==> src/rtl/btn_pkg.sv <==
// Shared types and sizes for the iCEBreaker button debouncer.
// Holds the per-channel FSM encoding and the press-count helper.
package btn_pkg;

  typedef enum logic [1:0] {
    IDLE         = 2'd0,
    PRESS_WAIT   = 2'd1,
    HELD         = 2'd2,
    RELEASE_WAIT = 2'd3
  } btn_state_t;

  localparam int NUM_BTN     = 3;
  localparam int PRESS_CNT_W = 8;
  localparam int POP_W       = $clog2(NUM_BTN + 1);

  function automatic logic [POP_W-1:0] popcount(input logic [NUM_BTN-1:0] v);
    logic [POP_W-1:0] n;
    n = '0;
    for (int i = 0; i < NUM_BTN; i++) begin
      n = n + POP_W'(v[i]);
    end
    return n;
  endfunction

endpackage

==> src/rtl/btn_channel.sv <==
// One button: 2-flop synchronizer, debounce FSM and (with BTN_LONGPRESS_EN) a long-press timer.
// Event outputs are combinational "happens on the next edge" strobes; the top registers them.
module btn_channel
  import btn_pkg::*;
#(
  parameter int DEBOUNCE_CYCLES = 240000
`ifdef BTN_LONGPRESS_EN
  ,
  parameter int LONG_CYCLES = 12000000
`endif
) (
  input  logic CLK,
  input  logic RST_N,
  input  logic btn,
  output logic press_evt,
  output logic release_evt,
  output logic long_evt,
  output logic held_nxt
);

  localparam int CNT_W = $clog2(DEBOUNCE_CYCLES);
  localparam logic [CNT_W-1:0] CNT_MAX = CNT_W'(DEBOUNCE_CYCLES - 1);

  logic             s1;
  logic             s2;
  btn_state_t       state_q;
  btn_state_t       state_d;
  logic [CNT_W-1:0] cnt_q;
  logic [CNT_W-1:0] cnt_d;

  always_ff @(posedge CLK or negedge RST_N) begin
    if (!RST_N) begin
      s1      <= 1'b0;
      s2      <= 1'b0;
      state_q <= IDLE;
      cnt_q   <= '0;
    end else begin
      s1      <= btn;
      s2      <= s1;
      state_q <= state_d;
      cnt_q   <= cnt_d;
    end
  end

  // Any level change seen at s2 before the counter expires falls back without an event.
  always_comb begin
    state_d     = state_q;
    cnt_d       = cnt_q;
    press_evt   = 1'b0;
    release_evt = 1'b0;
    case (state_q)
      IDLE: begin
        if (s2) begin
          state_d = PRESS_WAIT;
          cnt_d   = '0;
        end
      end
      PRESS_WAIT: begin
        if (!s2) begin
          state_d = IDLE;
        end else if (cnt_q == CNT_MAX) begin
          state_d   = HELD;
          press_evt = 1'b1;
        end else begin
          cnt_d = cnt_q + 1'b1;
        end
      end
      HELD: begin
        if (!s2) begin
          state_d = RELEASE_WAIT;
          cnt_d   = '0;
        end
      end
      RELEASE_WAIT: begin
        if (s2) begin
          state_d = HELD;
        end else if (cnt_q == CNT_MAX) begin
          state_d     = IDLE;
          release_evt = 1'b1;
        end else begin
          cnt_d = cnt_q + 1'b1;
        end
      end
      default: begin
        state_d = IDLE;
      end
    endcase
  end

  assign held_nxt = (state_d == HELD) || (state_d == RELEASE_WAIT);

`ifdef BTN_LONGPRESS_EN
  localparam int LONG_W = $clog2(LONG_CYCLES);
  localparam logic [LONG_W-1:0] LONG_MAX = LONG_W'(LONG_CYCLES - 1);

  logic [LONG_W-1:0] lcnt_q;
  logic              long_done_q;

  // Counts only HELD cycles; a release bounce parks it in RELEASE_WAIT without clearing.
  always_ff @(posedge CLK or negedge RST_N) begin
    if (!RST_N) begin
      lcnt_q      <= '0;
      long_done_q <= 1'b0;
    end else if (press_evt) begin
      lcnt_q      <= '0;
      long_done_q <= 1'b0;
    end else if ((state_q == HELD) && !long_done_q) begin
      if (lcnt_q == LONG_MAX) begin
        long_done_q <= 1'b1;
      end else begin
        lcnt_q <= lcnt_q + 1'b1;
      end
    end
  end

  assign long_evt = (state_q == HELD) && !long_done_q && (lcnt_q == LONG_MAX);
`else
  assign long_evt = 1'b0;
`endif

endmodule

==> src/rtl/button_debounce.sv <==
// Debounces BTN1..BTN3 into press/release pulses, LED toggles and a press count.
// Optional long-press detection is enabled by defining BTN_LONGPRESS_EN.
module button_debounce
  import btn_pkg::*;
#(
  parameter int DEBOUNCE_CYCLES = 240000,
  parameter int LONG_CYCLES     = 12000000
) (
  input  logic                   CLK,
  input  logic                   RST_N,
  input  logic                   BTN1,
  input  logic                   BTN2,
  input  logic                   BTN3,
  output logic                   LED1,
  output logic                   LED2,
  output logic                   LED3,
  output logic                   LED4,
  output logic [NUM_BTN-1:0]     PRESS,
  output logic [NUM_BTN-1:0]     RELEASE,
  output logic [NUM_BTN-1:0]     LONG,
  output logic [PRESS_CNT_W-1:0] PRESS_CNT,
  output logic                   P1A7,
  output logic                   P1A8,
  output logic                   P1A9,
  output logic                   P1A10
);

  if (DEBOUNCE_CYCLES < 2 || LONG_CYCLES < 2) begin : g_bad_cfg
    $error("button_debounce: DEBOUNCE_CYCLES and LONG_CYCLES must be >= 2");
  end

  logic [NUM_BTN-1:0]     btn;
  logic [NUM_BTN-1:0]     press_evt;
  logic [NUM_BTN-1:0]     release_evt;
  logic [NUM_BTN-1:0]     long_evt;
  logic [NUM_BTN-1:0]     held_nxt;
  logic [NUM_BTN-1:0]     led_q;
  logic [NUM_BTN-1:0]     led_d;
  logic                   led4_q;
  logic [PRESS_CNT_W-1:0] cnt_q;

  assign btn = {BTN3, BTN2, BTN1};

  for (genvar i = 0; i < NUM_BTN; i++) begin : g_ch
    btn_channel #(
      .DEBOUNCE_CYCLES(DEBOUNCE_CYCLES)
`ifdef BTN_LONGPRESS_EN
      ,
      .LONG_CYCLES(LONG_CYCLES)
`endif
    ) u_ch (
      .CLK        (CLK),
      .RST_N      (RST_N),
      .btn        (btn[i]),
      .press_evt  (press_evt[i]),
      .release_evt(release_evt[i]),
      .long_evt   (long_evt[i]),
      .held_nxt   (held_nxt[i])
    );
  end

  // A long press wins over the toggle; both cannot fire on one channel in the same cycle anyway.
  always_comb begin
    led_d = led_q;
    for (int i = 0; i < NUM_BTN; i++) begin
      if (long_evt[i]) begin
        led_d[i] = 1'b0;
      end else if (press_evt[i]) begin
        led_d[i] = ~led_q[i];
      end
    end
  end

  always_ff @(posedge CLK or negedge RST_N) begin
    if (!RST_N) begin
      PRESS   <= '0;
      RELEASE <= '0;
      LONG    <= '0;
      led_q   <= '0;
      led4_q  <= 1'b0;
      cnt_q   <= '0;
    end else begin
      PRESS   <= press_evt;
      RELEASE <= release_evt;
      LONG    <= long_evt;
      led_q   <= led_d;
      led4_q  <= |held_nxt;
      cnt_q   <= cnt_q + PRESS_CNT_W'(popcount(press_evt));
    end
  end

  assign LED1      = led_q[0];
  assign LED2      = led_q[1];
  assign LED3      = led_q[2];
  assign LED4      = led4_q;
  assign PRESS_CNT = cnt_q;
  assign P1A7      = PRESS[0];
  assign P1A8      = PRESS[1];
  assign P1A9      = PRESS[2];
  assign P1A10     = led4_q;

endmodule
==> config.mk <==
export PLATFORM = asap7
export DESIGN_NAME = button_debounce
export DESIGN_NICKNAME = d
export VERILOG_FILES = /design/src/rtl/btn_pkg.sv /design/src/rtl/btn_channel.sv /design/src/rtl/button_debounce.sv
export SDC_FILE = /design/constraint.sdc
export NUM_CORES = 1
export LEC_CHECK = 0
export BUFFER_PORTS_ARGS = -buffer_cell BUFx4_ASAP7_75t_R
export CAP_MARGIN = 20
export CORE_MARGIN = 3
export CORE_UTILIZATION = 45
export CORNER = TC
export CTS_CLUSTER_SIZE = 25
export DETAILED_ROUTE_END_ITERATION = 10
export PLACE_DENSITY_LB_ADDON = 0.08
export SYNTH_ARGS = -nofsm -noshare
export SYNTH_HDL_FRONTEND = slang
export SYNTH_SLANG_ARGS = --single-unit
==> constraint.sdc <==
# times in ps, capacitances in fF
create_clock -name CLK -period 794 [get_ports CLK]
set_input_delay 39.7 -clock CLK [delete_from_list [all_inputs] [get_ports CLK]]
set_output_delay 39.7 -clock CLK [all_outputs]
set_load 10 [all_outputs]
## After elaboration in Yosys (flattened, before gate mapping)

Index checks and enable logic that the tools add are counted.

| word-level totals | value |
|---|---|
| register bits | 84 |
| input bits | 5 |
| output and inout bits | 25 |
| word-level logic and storage cells | 122 |

| cells by class | value |
|---|---|
| add/subtract/negate cells | 6 |
| eq/ne operators | 30 |
| muxes and demuxes | 54 |
| bitwise logic cells | 3 |
| reductions and logical operators | 10 |

Operators with widths:

| kind | number |
|---|---|
| $mux W18 | 15 |
| $pmux W18 S4 | 3 |
| $add A18 B1 Y18 const B | 3 |
| $eq A18 B18 Y1 const B | 3 |
| $mux W2 | 18 |
| $eq A2 B2 Y1 const B | 12 |
| $pmux W2 S4 | 3 |
| $mux W1 | 15 |
| $ne A2 B1 Y1 const B | 6 |
| $ne A2 B2 Y1 const B | 6 |
| $reduce_and A4 Y1 | 3 |
| $add A8 B2 Y8 | 1 |
| $eq A2 B1 Y1 const B | 3 |
| $logic_not A2 Y1 | 3 |
| $logic_or A1 B1 Y1 | 3 |
| $not A1 Y1 | 3 |
| $reduce_or A3 Y1 | 1 |
| $add A1 B1 Y2 | 1 |
| $add A2 B1 Y2 | 1 |

## Logic depth before layout (Yosys ltp)

Gate-level depths: netlist of the first run.

| logic depth | value |
|---|---|
| depth after elaboration | 7 |
| depth in mapped cells | 13 |
| depth with buffers taken out | 11 |

## Modules after synthesis

From an unflattened synthesis of the first run, not the netlist that was laid out.

| unflattened totals | value |
|---|---|
| cell total of the unflattened synthesis | 540 |
| area, all modules | 74.008 um^2 |

By module, submodules not included:

| module | times used | cells an instance | area an instance (um^2) | seq. area each (um^2) |
|---|---|---|---|---|
| btn_channel | 3 | 156 | 20.587 | 8.340 |
| button_debounce | 1 | 72 | 12.247 | 7.961 |

## Worst setup path after synthesis of the first run

No wires, ideal clock.

| timing path | value |
|---|---|
| kind | reg-to-reg |
| from | register g_ch[0].u_ch.cnt_q[0] |
| to | register cnt_q[5], in the netlist PRESS_CNT[5] |
| library setup time | 26.2 ps |
| arrival time | 494.1 ps |
| required time | 767.8 ps |
| slack | 273.7 ps |
| stages on the path, launching flop included | 13 |
| path buffers | 1 |
| clock period less this slack | 520.3 ps |
| cells stage by stage | DFFASRHQNx1 OR5x1 OR3x1 OR4x1 BUFx3 FAx1 INVx1 OR3x1 OR5x1 AO21x1 AND3x2 OR4x1 XNOR2x1 |

| on the way | value |
|---|---|
| longest elaborated chain between the ends | 7 |

Ends and longest elaborated chain:

| element | RTL line | source |
|---|---|---|
| start: declaration | btn_channel.sv:28 | `logic [CNT_W-1:0] cnt_q;` |
| start signal: assignment | btn_channel.sv:41 | `cnt_q <= cnt_d;` |
| $eq A18 B18 Y1 | btn_channel.sv:61 | `end else if (cnt_q == CNT_MAX) begin` |
| $mux W1 | btn_channel.sv:61 |  |
| $mux W1 | btn_channel.sv:59 | `if (!s2) begin` |
| $mux W1 | btn_channel.sv:51 | `case (state_q)` |
| $add A1 B1 Y2 | btn_pkg.sv:20 | `n = n + POP_W'(v[i]);` |
| $add A2 B1 Y2 | btn_pkg.sv:20 |  |
| $add A8 B2 Y8 | button_debounce.sv:88 | `cnt_q <= cnt_q + PRESS_CNT_W'(popcount(press_evt));` |
| end signal: assignment | button_debounce.sv:88 |  |
| end: declaration | button_debounce.sv:40 | `logic [PRESS_CNT_W-1:0] cnt_q;` |

Every way passes these cells.
A chain may end at the register's enable or synchronous reset.

## Worst setup path in the final report of the first run

Ends and elaborated chain as after synthesis.

==> results of run 1 <==
[layout make-up]
type	count	area, um2	area share, %
tie	87	3.81	5.29
multi-input combinational	249	26.2	36.5
inverter	58	2.55	3.55
tap	84	2.45	3.41
timing repair buffer	32	3.09	4.30
sequential	84	31.8	44.3
clock inverter	2	0.175	0.243
clock buffer	14	1.72	2.39
[logic make-up (layout without fill, tap and decap cells)]
family                   after synthesis  after routing  synth area share [%]
AO/OA/AOI/OAI                         55             55                  9.74
adder cells (fa/ha/maj)                1              1                 0.329
AND/OR/NAND/NOR                      164            164                  24.6
flip-flops                            84             84                  51.3
other                                  2             87                 0.141
XOR/XNOR                              29             29                  7.56
buffers and inverters                 75            106                  6.36
[where the power goes]
part | total (mW) | internal, mW | switching [mW]
Combinational | 0.0283 | 0.0127 | 0.0155
Clock | 0.0830 | 0.0407 | 0.0422
Sequential | 0.0956 | 0.0860 | 0.00965
[metal layers]
layer  vias to the layer above  global-route usage, %  wire (um)
M7                           -                      0          0
M6                           0                      0          0
M5                           0                   1.24         22
M4                          24                   1.16         67
M3                         138                   7.14        473
M2                        2147                   9.71        454
M1                        1492                      -          -
[flip-flops by register name, indices dropped and copies added, names as in the netlist]
register,count
g_ch.u_ch.s1,3
g_ch.u_ch.cnt_q,54
g_ch.u_ch.state_q,6
PRESS,3
g_ch.u_ch.s2,3
led_q,3
PRESS_CNT,8
RELEASE,3
LED4,1
[layout by cell type (no fill, tap or decap), drive strengths merged, types with 2 or more instances in the layout]
cell type	instances
OAI22	2
OR2	14
AO21	13
OAI21	16
BUF	46
AND3	25
NAND2	27
TIELO	3
OR3	28
NOR3	2
OA21	15
OR4	29
AOI21	5
OR5	9
XOR2	13
DFFASRHQN	84
INV	60
AND2	18
TIEHI	84
XNOR2	16
NOR2	10
[how the worst max path moves through the flow]
stage                                            from                     end  slack (ps)  depth (start not counted)
global placement    g_ch[0].u_ch.cnt_q[0]$_DFFE_PN0P_  PRESS_CNT[5]$_DFF_PN0_         256                         11
global route        g_ch[0].u_ch.cnt_q[0]$_DFFE_PN0P_  PRESS_CNT[5]$_DFF_PN0_         229                         11
detailed placement  g_ch[0].u_ch.cnt_q[0]$_DFFE_PN0P_  PRESS_CNT[5]$_DFF_PN0_         247                         11
CTS                 g_ch[0].u_ch.cnt_q[0]$_DFFE_PN0P_  PRESS_CNT[5]$_DFF_PN0_         246                         11
floorplan           g_ch[0].u_ch.cnt_q[0]$_DFFE_PN0P_  PRESS_CNT[5]$_DFF_PN0_         274                         12
finish              g_ch[0].u_ch.cnt_q[0]$_DFFE_PN0P_  PRESS_CNT[5]$_DFF_PN0_         251                         11
[critical path, stage by stage, from the launching register on]
cell         delay [ps]
DFFASRHQNx1          81
OR5x1                60
OR3x1                49
OR4x1                62
FAx1                 63
INVx1                15
OR3x1                30
OR5x1                53
AO21x1               26
AND3x2               25
OR4x1                44
XNOR2x1              14
==> impl_metrics.yaml, run 1 <==
synthesis:
  synth_area_per_cell_um2: 0.152
  synthTopCellsByCount: "84 x DFFASRHQNx1, 57 x INVx1, 29 x OR4x1, 28 x OR3x1, 26 x NAND2x1"
  postSynthCellCount: 410
  synth-seq-cells: 84
  ys_types: 34
  synth_top_area_share_pct: 51.3
  yosysSeqAreaShare_pct: 51.3
  yosys_warnings: 1
  netlist_area_um2: 62.1
  synth.largest_area_cell: "DFFASRHQNx1"
  synth.most_common_cell: "DFFASRHQNx1"
  synthTopCellsByArea: "DFFASRHQNx1 51%, OR4x1 4.8%, INVx1 4.0%"
  ys_async_sr_fraction_pct: 100
  ys.flop_type: "DFFASRHQNx1"
sta:
  max_slew.worst_pin.slew_ps: 237
  period_share_pct: 68.4
  fmax_mhz: 1840
  drv_slew: 0
  fin_crit_ps: 543
  rsz0062_at_grt: "false"
  setup_viol: 0
  relSlewSlack_pct: 25.9
  hold_viol: 2
  fin_skew_ps: 4.56
  setup_slack_ps: 251
  hold_slack_ps: -3.32
  tns_ps: 0
drt:
  drt_pre_antenna_iters: 3
  first_iter_violations: 125
  routedWlPerCell_um: 1.67
  ant_nets: 0
  vias_per_cell: 6.23
  drc: 0
  wirelength_um: 1020
  vias: 3801
pwr:
  p_leak_nw: 50.5
  ir_worst_vdd_mv: 1.19
  powerDensity_mw_per_mm2: 2880
  finalPower_uw: 207
worst_setup_path:
  r2r_start: "g_ch[0].u_ch.cnt_q[0]$_DFFE_PN0P_"
  start_kind: "flop"
  required_ps: 840
  reg2reg_slack_ps: 251
  arrival_ps: 589
  cp-end-kind: "flop"
  rr_endpoint: "PRESS_CNT[5]$_DFF_PN0_"
  worstRegToRegCells: 11
  critPathKind: "flop to flop"
  crit_fanout: 7
clock_tree:
  postCtsSetupRepairBufs: 0
  clock_path_buffers: 2
  cts_resized: 0
  cts-buffers-inserted: 9
  cts_tree: "done"
  cts_sinks: 84
  cts.htree.levels: 3
  clkLatencyLatePin_ps: 64
  cts_hold_buf: 6
  clk_pin_slew_worst_paths_ps: 25
  cts_root_buf: "BUFx4"
layout:
  drive_above_1_share_pct: 24.0
  finalNonFillerCells: 610
  nets: 527
  nFillCells: 734
  final_core_util_pct: 54.1
  design_area_um2: 71.9
  diodes: 0
  area_growth_pct: 15.7
outcome:
  violations: "hold timing"
  status: "finished with violations"
placement:
  portBuffers: 26
  dpl_cell_area_um2: 69.5
  dp_cells: 588
  gp_congestion: 0.518
  dp_slack_ps: 247
  dpl.hpwl_um: 743
die:
  core_area_um2: 133
  fp.dieW_um: 17.7
  boundaryPins: 30
  row_count: 42
  die_y_um: 17.7
  dieArea_um2: 315
  initial_utilization_pct: 46.8
worst_hold_path:
  hold_path.class: "input pin to asynchronous set/reset pin"
global_route:
  grt_max_degree: 85
  grt_pass1_vias: 3446
  grt_first_pass_wirelength_um: 1670
  overflow: 0
  gr-usage-all-layers_pct: 3.94
flow_run:
  max-cap-violations: 0
Note: power is estimated with default switching activity, not from simulation.
==> run 2, diff against run 1 <==
==> constraint.sdc (replaced) <==
# times in ps, capacitances in fF
create_clock -name CLK -period 530 [get_ports CLK]
set_input_delay 26.5 -clock CLK [delete_from_list [all_inputs] [get_ports CLK]]
set_output_delay 26.5 -clock CLK [all_outputs]
set_load 10 [all_outputs]
==> run 2 against run 1 <==
Compared with the run above:
- combinational power rose by 86%
- largest power group unchanged
- critical path depth unchanged
- cell count grew 2.5%
- the flow still finishes with violations (hold timing)
- count of clock-buffer cells in the layout is 2 higher
- clock skew decreased by 0.57 ps
- critical path type unchanged
- sequential share of layout area decreased by 0.70 points
==> impl_metrics.yaml, run 2 (same netlist as run 1, synthesis figures left out) <==
drt:
  drt_pre_antenna_iters: 2
  vias: 3855
  drc: 0
  routedWlPerCell_um: 1.63
  ant_nets: 0
  first_iter_violations: 95
  vias_per_cell: 6.17
  wirelength_um: 1020
pwr:
  ir_worst_vdd_mv: 1.65
  p_leak_nw: 52.3
  powerDensity_mw_per_mm2: 4250
worst_hold_path:
  hold_path.class: "input pin to asynchronous set/reset pin"
clock_tree:
  cts.htree.levels: 3
  cts_sinks: 84
  clock_path_buffers: 2
  cts_root_buf: "BUFx4"
  cts-buffers-inserted: 9
  clk_pin_slew_worst_paths_ps: 24
  cts_hold_buf: 10
  cts_resized: 0
  clkLatencyLatePin_ps: 64
  cts_tree: "done"
  postCtsSetupRepairBufs: 0
worst_setup_path:
  max_stage_delay_ps: 75
  path_buf_inv: 1
  worstRegToRegCells: 11
  cpMostUsedCell: "OR4x1"
  r2r_start: "g_ch[0].u_ch.cnt_q[15]$_DFFE_PN0P_"
  cp-end-kind: "flop"
  crit_chain: "OR4x1 -> OR5x1 -> OR4x1 -> FAx1 -> INVx1 -> OR3x1 -> OR5x1 -> AO21x1 -> AND3x2 -> OR4x1 -> XNOR2x1"
  reg2reg_slack_ps: 28
  rr_endpoint: "PRESS_CNT[5]$_DFF_PN0_"
  cp.depth: 11
  required_ps: 576
  path_delay_family: "simple AND/OR/NAND/NOR gates"
  start_kind: "flop"
  critPathKind: "flop to flop"
  crit_slowest_cell: "DFFASRHQNx1"
  crit_fanout: 6
  arrival_ps: 548
sta:
  setup_viol: 0
  hold_viol: 1
  relSlewSlack_pct: 24.7
  fmax_mhz: 1990
  max_slew.worst_pin.slew_ps: 241
  fin_crit_ps: 502
  rsz0062_at_grt: "false"
  tns_ps: 0
  drv_slew: 0
  fin_skew_ps: 4.00
  hold_slack_ps: -2.02
  period_share_pct: 94.7
die:
  die_y_um: 17.7
  core_area_um2: 133
  dieArea_um2: 315
  fp.dieW_um: 17.7
  initial_utilization_pct: 46.8
  boundaryPins: 30
  row_count: 42
global_route:
  overflow: 0
  grt_max_degree: 85
  grt_first_pass_wirelength_um: 1700
  gr-usage-all-layers_pct: 4.02
  grt_pass1_vias: 3554
layout:
  diodes: 0
  largest_reg_flops: 54
  drive_above_1_share_pct: 26.1
  mostFrequentLayoutCells: "84 x DFFASRHQNx1, 84 x TIEHIx1, 57 x INVx1"
  area_growth_pct: 17.6
  nets: 542
  regMostFlops: "g_ch.u_ch.cnt_q"
  nFillCells: 717
placement:
  portBuffers: 26
  dpl.hpwl_um: 747
  gp_congestion: 0.521
outcome:
  violations: "hold timing"
  status: "finished with violations"
flow_run:
  max-cap-violations: 0
## run 2: changes by cell type in the layout (fill, tap and decap cells not counted)
cell / before / now
BUFx3: 0 / 11
BUFx10: 1 / 2
INVx3: 1 / 0
INVx5: 1 / 0
BUFx8: 3 / 1
BUFx2: 7 / 14
## run 2: how the worst max path moves through the flow
stage,start,end,slack (ps)
floorplan,g_ch[0].u_ch.cnt_q[0]$_DFFE_PN0P_,PRESS_CNT[5]$_DFF_PN0_,10
global placement,g_ch[0].u_ch.cnt_q[15]$_DFFE_PN0P_,PRESS_CNT[5]$_DFF_PN0_,30
detailed placement,g_ch[0].u_ch.cnt_q[15]$_DFFE_PN0P_,PRESS_CNT[5]$_DFF_PN0_,26
CTS,g_ch[0].u_ch.cnt_q[15]$_DFFE_PN0P_,PRESS_CNT[5]$_DFF_PN0_,26
global route,g_ch[0].u_ch.cnt_q[15]$_DFFE_PN0P_,PRESS_CNT[5]$_DFF_PN0_,14
finish,g_ch[0].u_ch.cnt_q[15]$_DFFE_PN0P_,PRESS_CNT[5]$_DFF_PN0_,28
## run 2: layer usage
| metal | vias up | track usage [%] | wire (um) |
|---|---|---|---|
| M7 | - | 0 | 0 |
| M6 | 0 | 0 | 0 |
| M5 | 0 | 1.39 | 22 |
| M4 | 23 | 1.09 | 54 |
| M3 | 117 | 7.63 | 488 |
| M2 | 2192 | 9.46 | 451 |
| M1 | 1523 | - | - |
## run 2: final cells by class
class | count | area [um2] | area share [%]
Clock buffer | 16 | 1.79 | 2.46
Inverter | 58 | 2.55 | 3.49
Multi-Input combinational cell | 249 | 26.2 | 35.9
Sequential cell | 84 | 31.8 | 43.6
Tap cell | 84 | 2.45 | 3.35
Tie cell | 87 | 3.81 | 5.21
Timing Repair Buffer | 47 | 4.34 | 5.95
## run 2: where the power goes
group | switching (mW) | internal, mW | leakage (nW)
sequential | 0.0103 | 0.129 | 12.4
combinational | 0.0289 | 0.0237 | 37.7
clock | 0.0587 | 0.0599 | 2.20
## run 2: stage by stage
step                power [mW]  util, %  std cells  instance area (um2)  setup WS [ps]
floorplan                0.183        -        495                 65.8           9.68
global placement         0.193     53.1        599                 70.5           30.3
detailed placement       0.194     53.1        599                 70.5           26.2
CTS                      0.313     55.0        625                 73.0           26.0
global route             0.323     55.0        625                 73.0           14.4
finish                   0.310     55.0        625                 73.0           27.9
## run 2: worst reg2reg max path, stage delays in order (launching register included)
cell,delay (ps)
DFFASRHQNx1,75
OR4x1,42
OR5x1,54
OR4x1,48
FAx1,59
INVx1,15
OR3x1,30
OR5x1,53
AO21x1,25
AND3x2,25
OR4x1,45
XNOR2x1,14
==> run 3, diff against run 2 <==
--- a/config.mk
+++ b/config.mk
@@ -13,6 +13,7 @@
 export CTS_CLUSTER_SIZE = 25
 export DETAILED_ROUTE_END_ITERATION = 10
 export PLACE_DENSITY_LB_ADDON = 0.08
+export RECOVER_POWER = 25
 export SYNTH_ARGS = -nofsm -noshare
 export SYNTH_HDL_FRONTEND = slang
 export SYNTH_SLANG_ARGS = --single-unit
==> run 3 against run 2 <==
Compared with the run above:
- the flow finishes with violations (slew limit)
- core utilization about the same
- total power is essentially flat
- critical path depth unchanged
- sequential cell count unchanged
- critical path type unchanged
- clock power hardly changed
- die area did not move
==> impl_metrics.yaml, run 3 (same netlist as run 1, synthesis figures left out) <==
worst_hold_path:
  hold_path.class: "input pin to flop"
  min_path_cells: 4
  min-delay-start: "BTN2"
  worstHoldEndpoint: "g_ch[1].u_ch.s1$_DFF_PN0_"
sta:
  tns_ps: 0
  hold_viol: 0
  rsz0062_at_grt: "false"
  fin_skew_ps: 3.97
  period_share_pct: 94.6
  fin_crit_ps: 501
  setup_slack_ps: 28.9
  relSlewSlack_pct: -35.6
  setup_viol: 0
  drv_slew: 85
  fmax_mhz: 2000
  max_slew.worst_pin.slew_ps: 434
drt:
  drt_pre_antenna_iters: 2
  routedWlPerCell_um: 1.64
  drc: 0
  vias_per_cell: 6.12
  vias: 3827
  wirelength_um: 1020
  ant_nets: 0
  first_iter_violations: 97
worst_setup_path:
  crit_fanout: 6
  path_buf_inv: 1
  required_ps: 576
  cp-end-kind: "flop"
  reg2reg_slack_ps: 29
  r2r_start: "g_ch[0].u_ch.cnt_q[15]$_DFFE_PN0P_"
  max_stage_delay_ps: 75
  critPathKind: "flop to flop"
  worstRegToRegCells: 11
  cpMostUsedCell: "OR4x1"
  arrival_ps: 547
  start_kind: "flop"
  path_delay_family: "simple AND/OR/NAND/NOR gates"
  crit_chain: "OR4x1 -> OR5x1 -> OR4x1 -> FAx1 -> INVx1 -> OR3x1 -> OR5x1 -> AO21x1 -> AND3x2 -> OR4x1 -> XNOR2x1"
  rr_endpoint: "PRESS_CNT[5]$_DFF_PN0_"
  crit_slowest_cell: "DFFASRHQNx1"
global_route:
  gr-usage-all-layers_pct: 4.02
  overflow: 0
  grt_first_pass_wirelength_um: 1700
  grt_pass1_vias: 3554
  grt_max_degree: 85
placement:
  dp_slack_ps: 26.2
  gp_congestion: 0.521
  dpl.hpwl_um: 747
  portBuffers: 26
clock_tree:
  postCtsSetupRepairBufs: 0
  cts_tree: "done"
  clock_path_buffers: 2
  cts_hold_buf: 10
  cts-buffers-inserted: 9
  clkLatencyLatePin_ps: 64
  cts_resized: 0
  clk_pin_slew_worst_paths_ps: 24
  cts_sinks: 84
  cts.htree.levels: 3
  cts_root_buf: "BUFx4"
outcome:
  violations: "slew limit"
  status: "finished with violations"
layout:
  area_growth_pct: 17.5
  largest_reg_flops: 54
  final_core_util_pct: 54.9
  nets: 542
  diodes: 0
  drive_above_1_share_pct: 26.1
  mostFrequentLayoutCells: "84 x DFFASRHQNx1, 84 x TIEHIx1, 57 x INVx1"
  regMostFlops: "g_ch.u_ch.cnt_q"
pwr:
  powerDensity_mw_per_mm2: 4250
  finalPower_uw: 310
  ir_worst_vdd_mv: 1.65
  p_leak_nw: 52.3
flow_run:
  max-cap-violations: 0
die:
  row_count: 42
  boundaryPins: 30
  dieArea_um2: 315
  fp.dieW_um: 17.7
  core_area_um2: 133
  initial_utilization_pct: 46.8
  die_y_um: 17.7
run 3: cell types whose count changed in the layout (fill, tap and decap cells not counted):
cell / before / now
BUFx2: 14 / 15
BUFx4: 35 / 34
run 3: worst max path at each step:
| stage | start | endpoint | slack [ps] | cells after the start |
|---|---|---|---|---|
| 2_1_floorplan | g_ch[0].u_ch.cnt_q[0]$_DFFE_PN0P_ | PRESS_CNT[5]$_DFF_PN0_ | 10 | 12 |
| 3_3_place_gp | g_ch[0].u_ch.cnt_q[15]$_DFFE_PN0P_ | PRESS_CNT[5]$_DFF_PN0_ | 30 | 11 |
| 3_5_place_dp | g_ch[0].u_ch.cnt_q[15]$_DFFE_PN0P_ | PRESS_CNT[5]$_DFF_PN0_ | 26 | 11 |
| 4_1_cts | g_ch[0].u_ch.cnt_q[15]$_DFFE_PN0P_ | PRESS_CNT[5]$_DFF_PN0_ | 26 | 11 |
| 5_1_grt | g_ch[0].u_ch.cnt_q[15]$_DFFE_PN0P_ | PRESS_CNT[5]$_DFF_PN0_ | 14 | 11 |
| 6_report | g_ch[0].u_ch.cnt_q[15]$_DFFE_PN0P_ | PRESS_CNT[5]$_DFF_PN0_ | 29 | 11 |
run 3: per-stage QoR:
step | std cells | hold slack [ps] | area, um2
after global routing | 625 | 14.6 | 73.0
after global placement | 599 | 39.2 | 70.5
after floorplan | 495 | 5.34 | 65.8
after CTS | 625 | 14.4 | 73.0
final | 625 | 20.2 | 73.0
after detailed placement | 599 | 39.1 | 70.5
run 3: final cells by class:
type	count	area [um2]
clock buffer	16	1.79
fill	718	59.9
inverter	58	2.55
multi-input combinational	249	26.2
sequential	84	31.8
tap	84	2.45
tie	87	3.81
timing repair buffer	47	4.32
run 3: worst reg2reg max path, stage by stage, from the launching register on:
cell and delay [ps]:
DFFASRHQNx1 75, OR4x1 42, OR5x1 54, OR4x1 48, FAx1 59, INVx1 15, OR3x1 30, OR5x1 53
AO21x1 25, AND3x2 25, OR4x1 45, XNOR2x1 14
run 3: report_power, final:
| part | internal, mW | switching (mW) |
|---|---|---|
| logic | 0.0236 | 0.0289 |
| registers | 0.129 | 0.0103 |
| clock network | 0.0599 | 0.0587 |
run 3: per-layer routing:
| layer | vias up | global-route usage (%) | routed length, um |
|---|---|---|---|
| M1 | 1523 | - | - |
| M2 | 2161 | 9.46 | 449 |
| M3 | 120 | 7.63 | 489 |
| M4 | 23 | 1.09 | 59 |
| M5 | 0 | 1.39 | 22 |
| M6 | 0 | 0 | 0 |
| M7 | - | 0 | 0 |
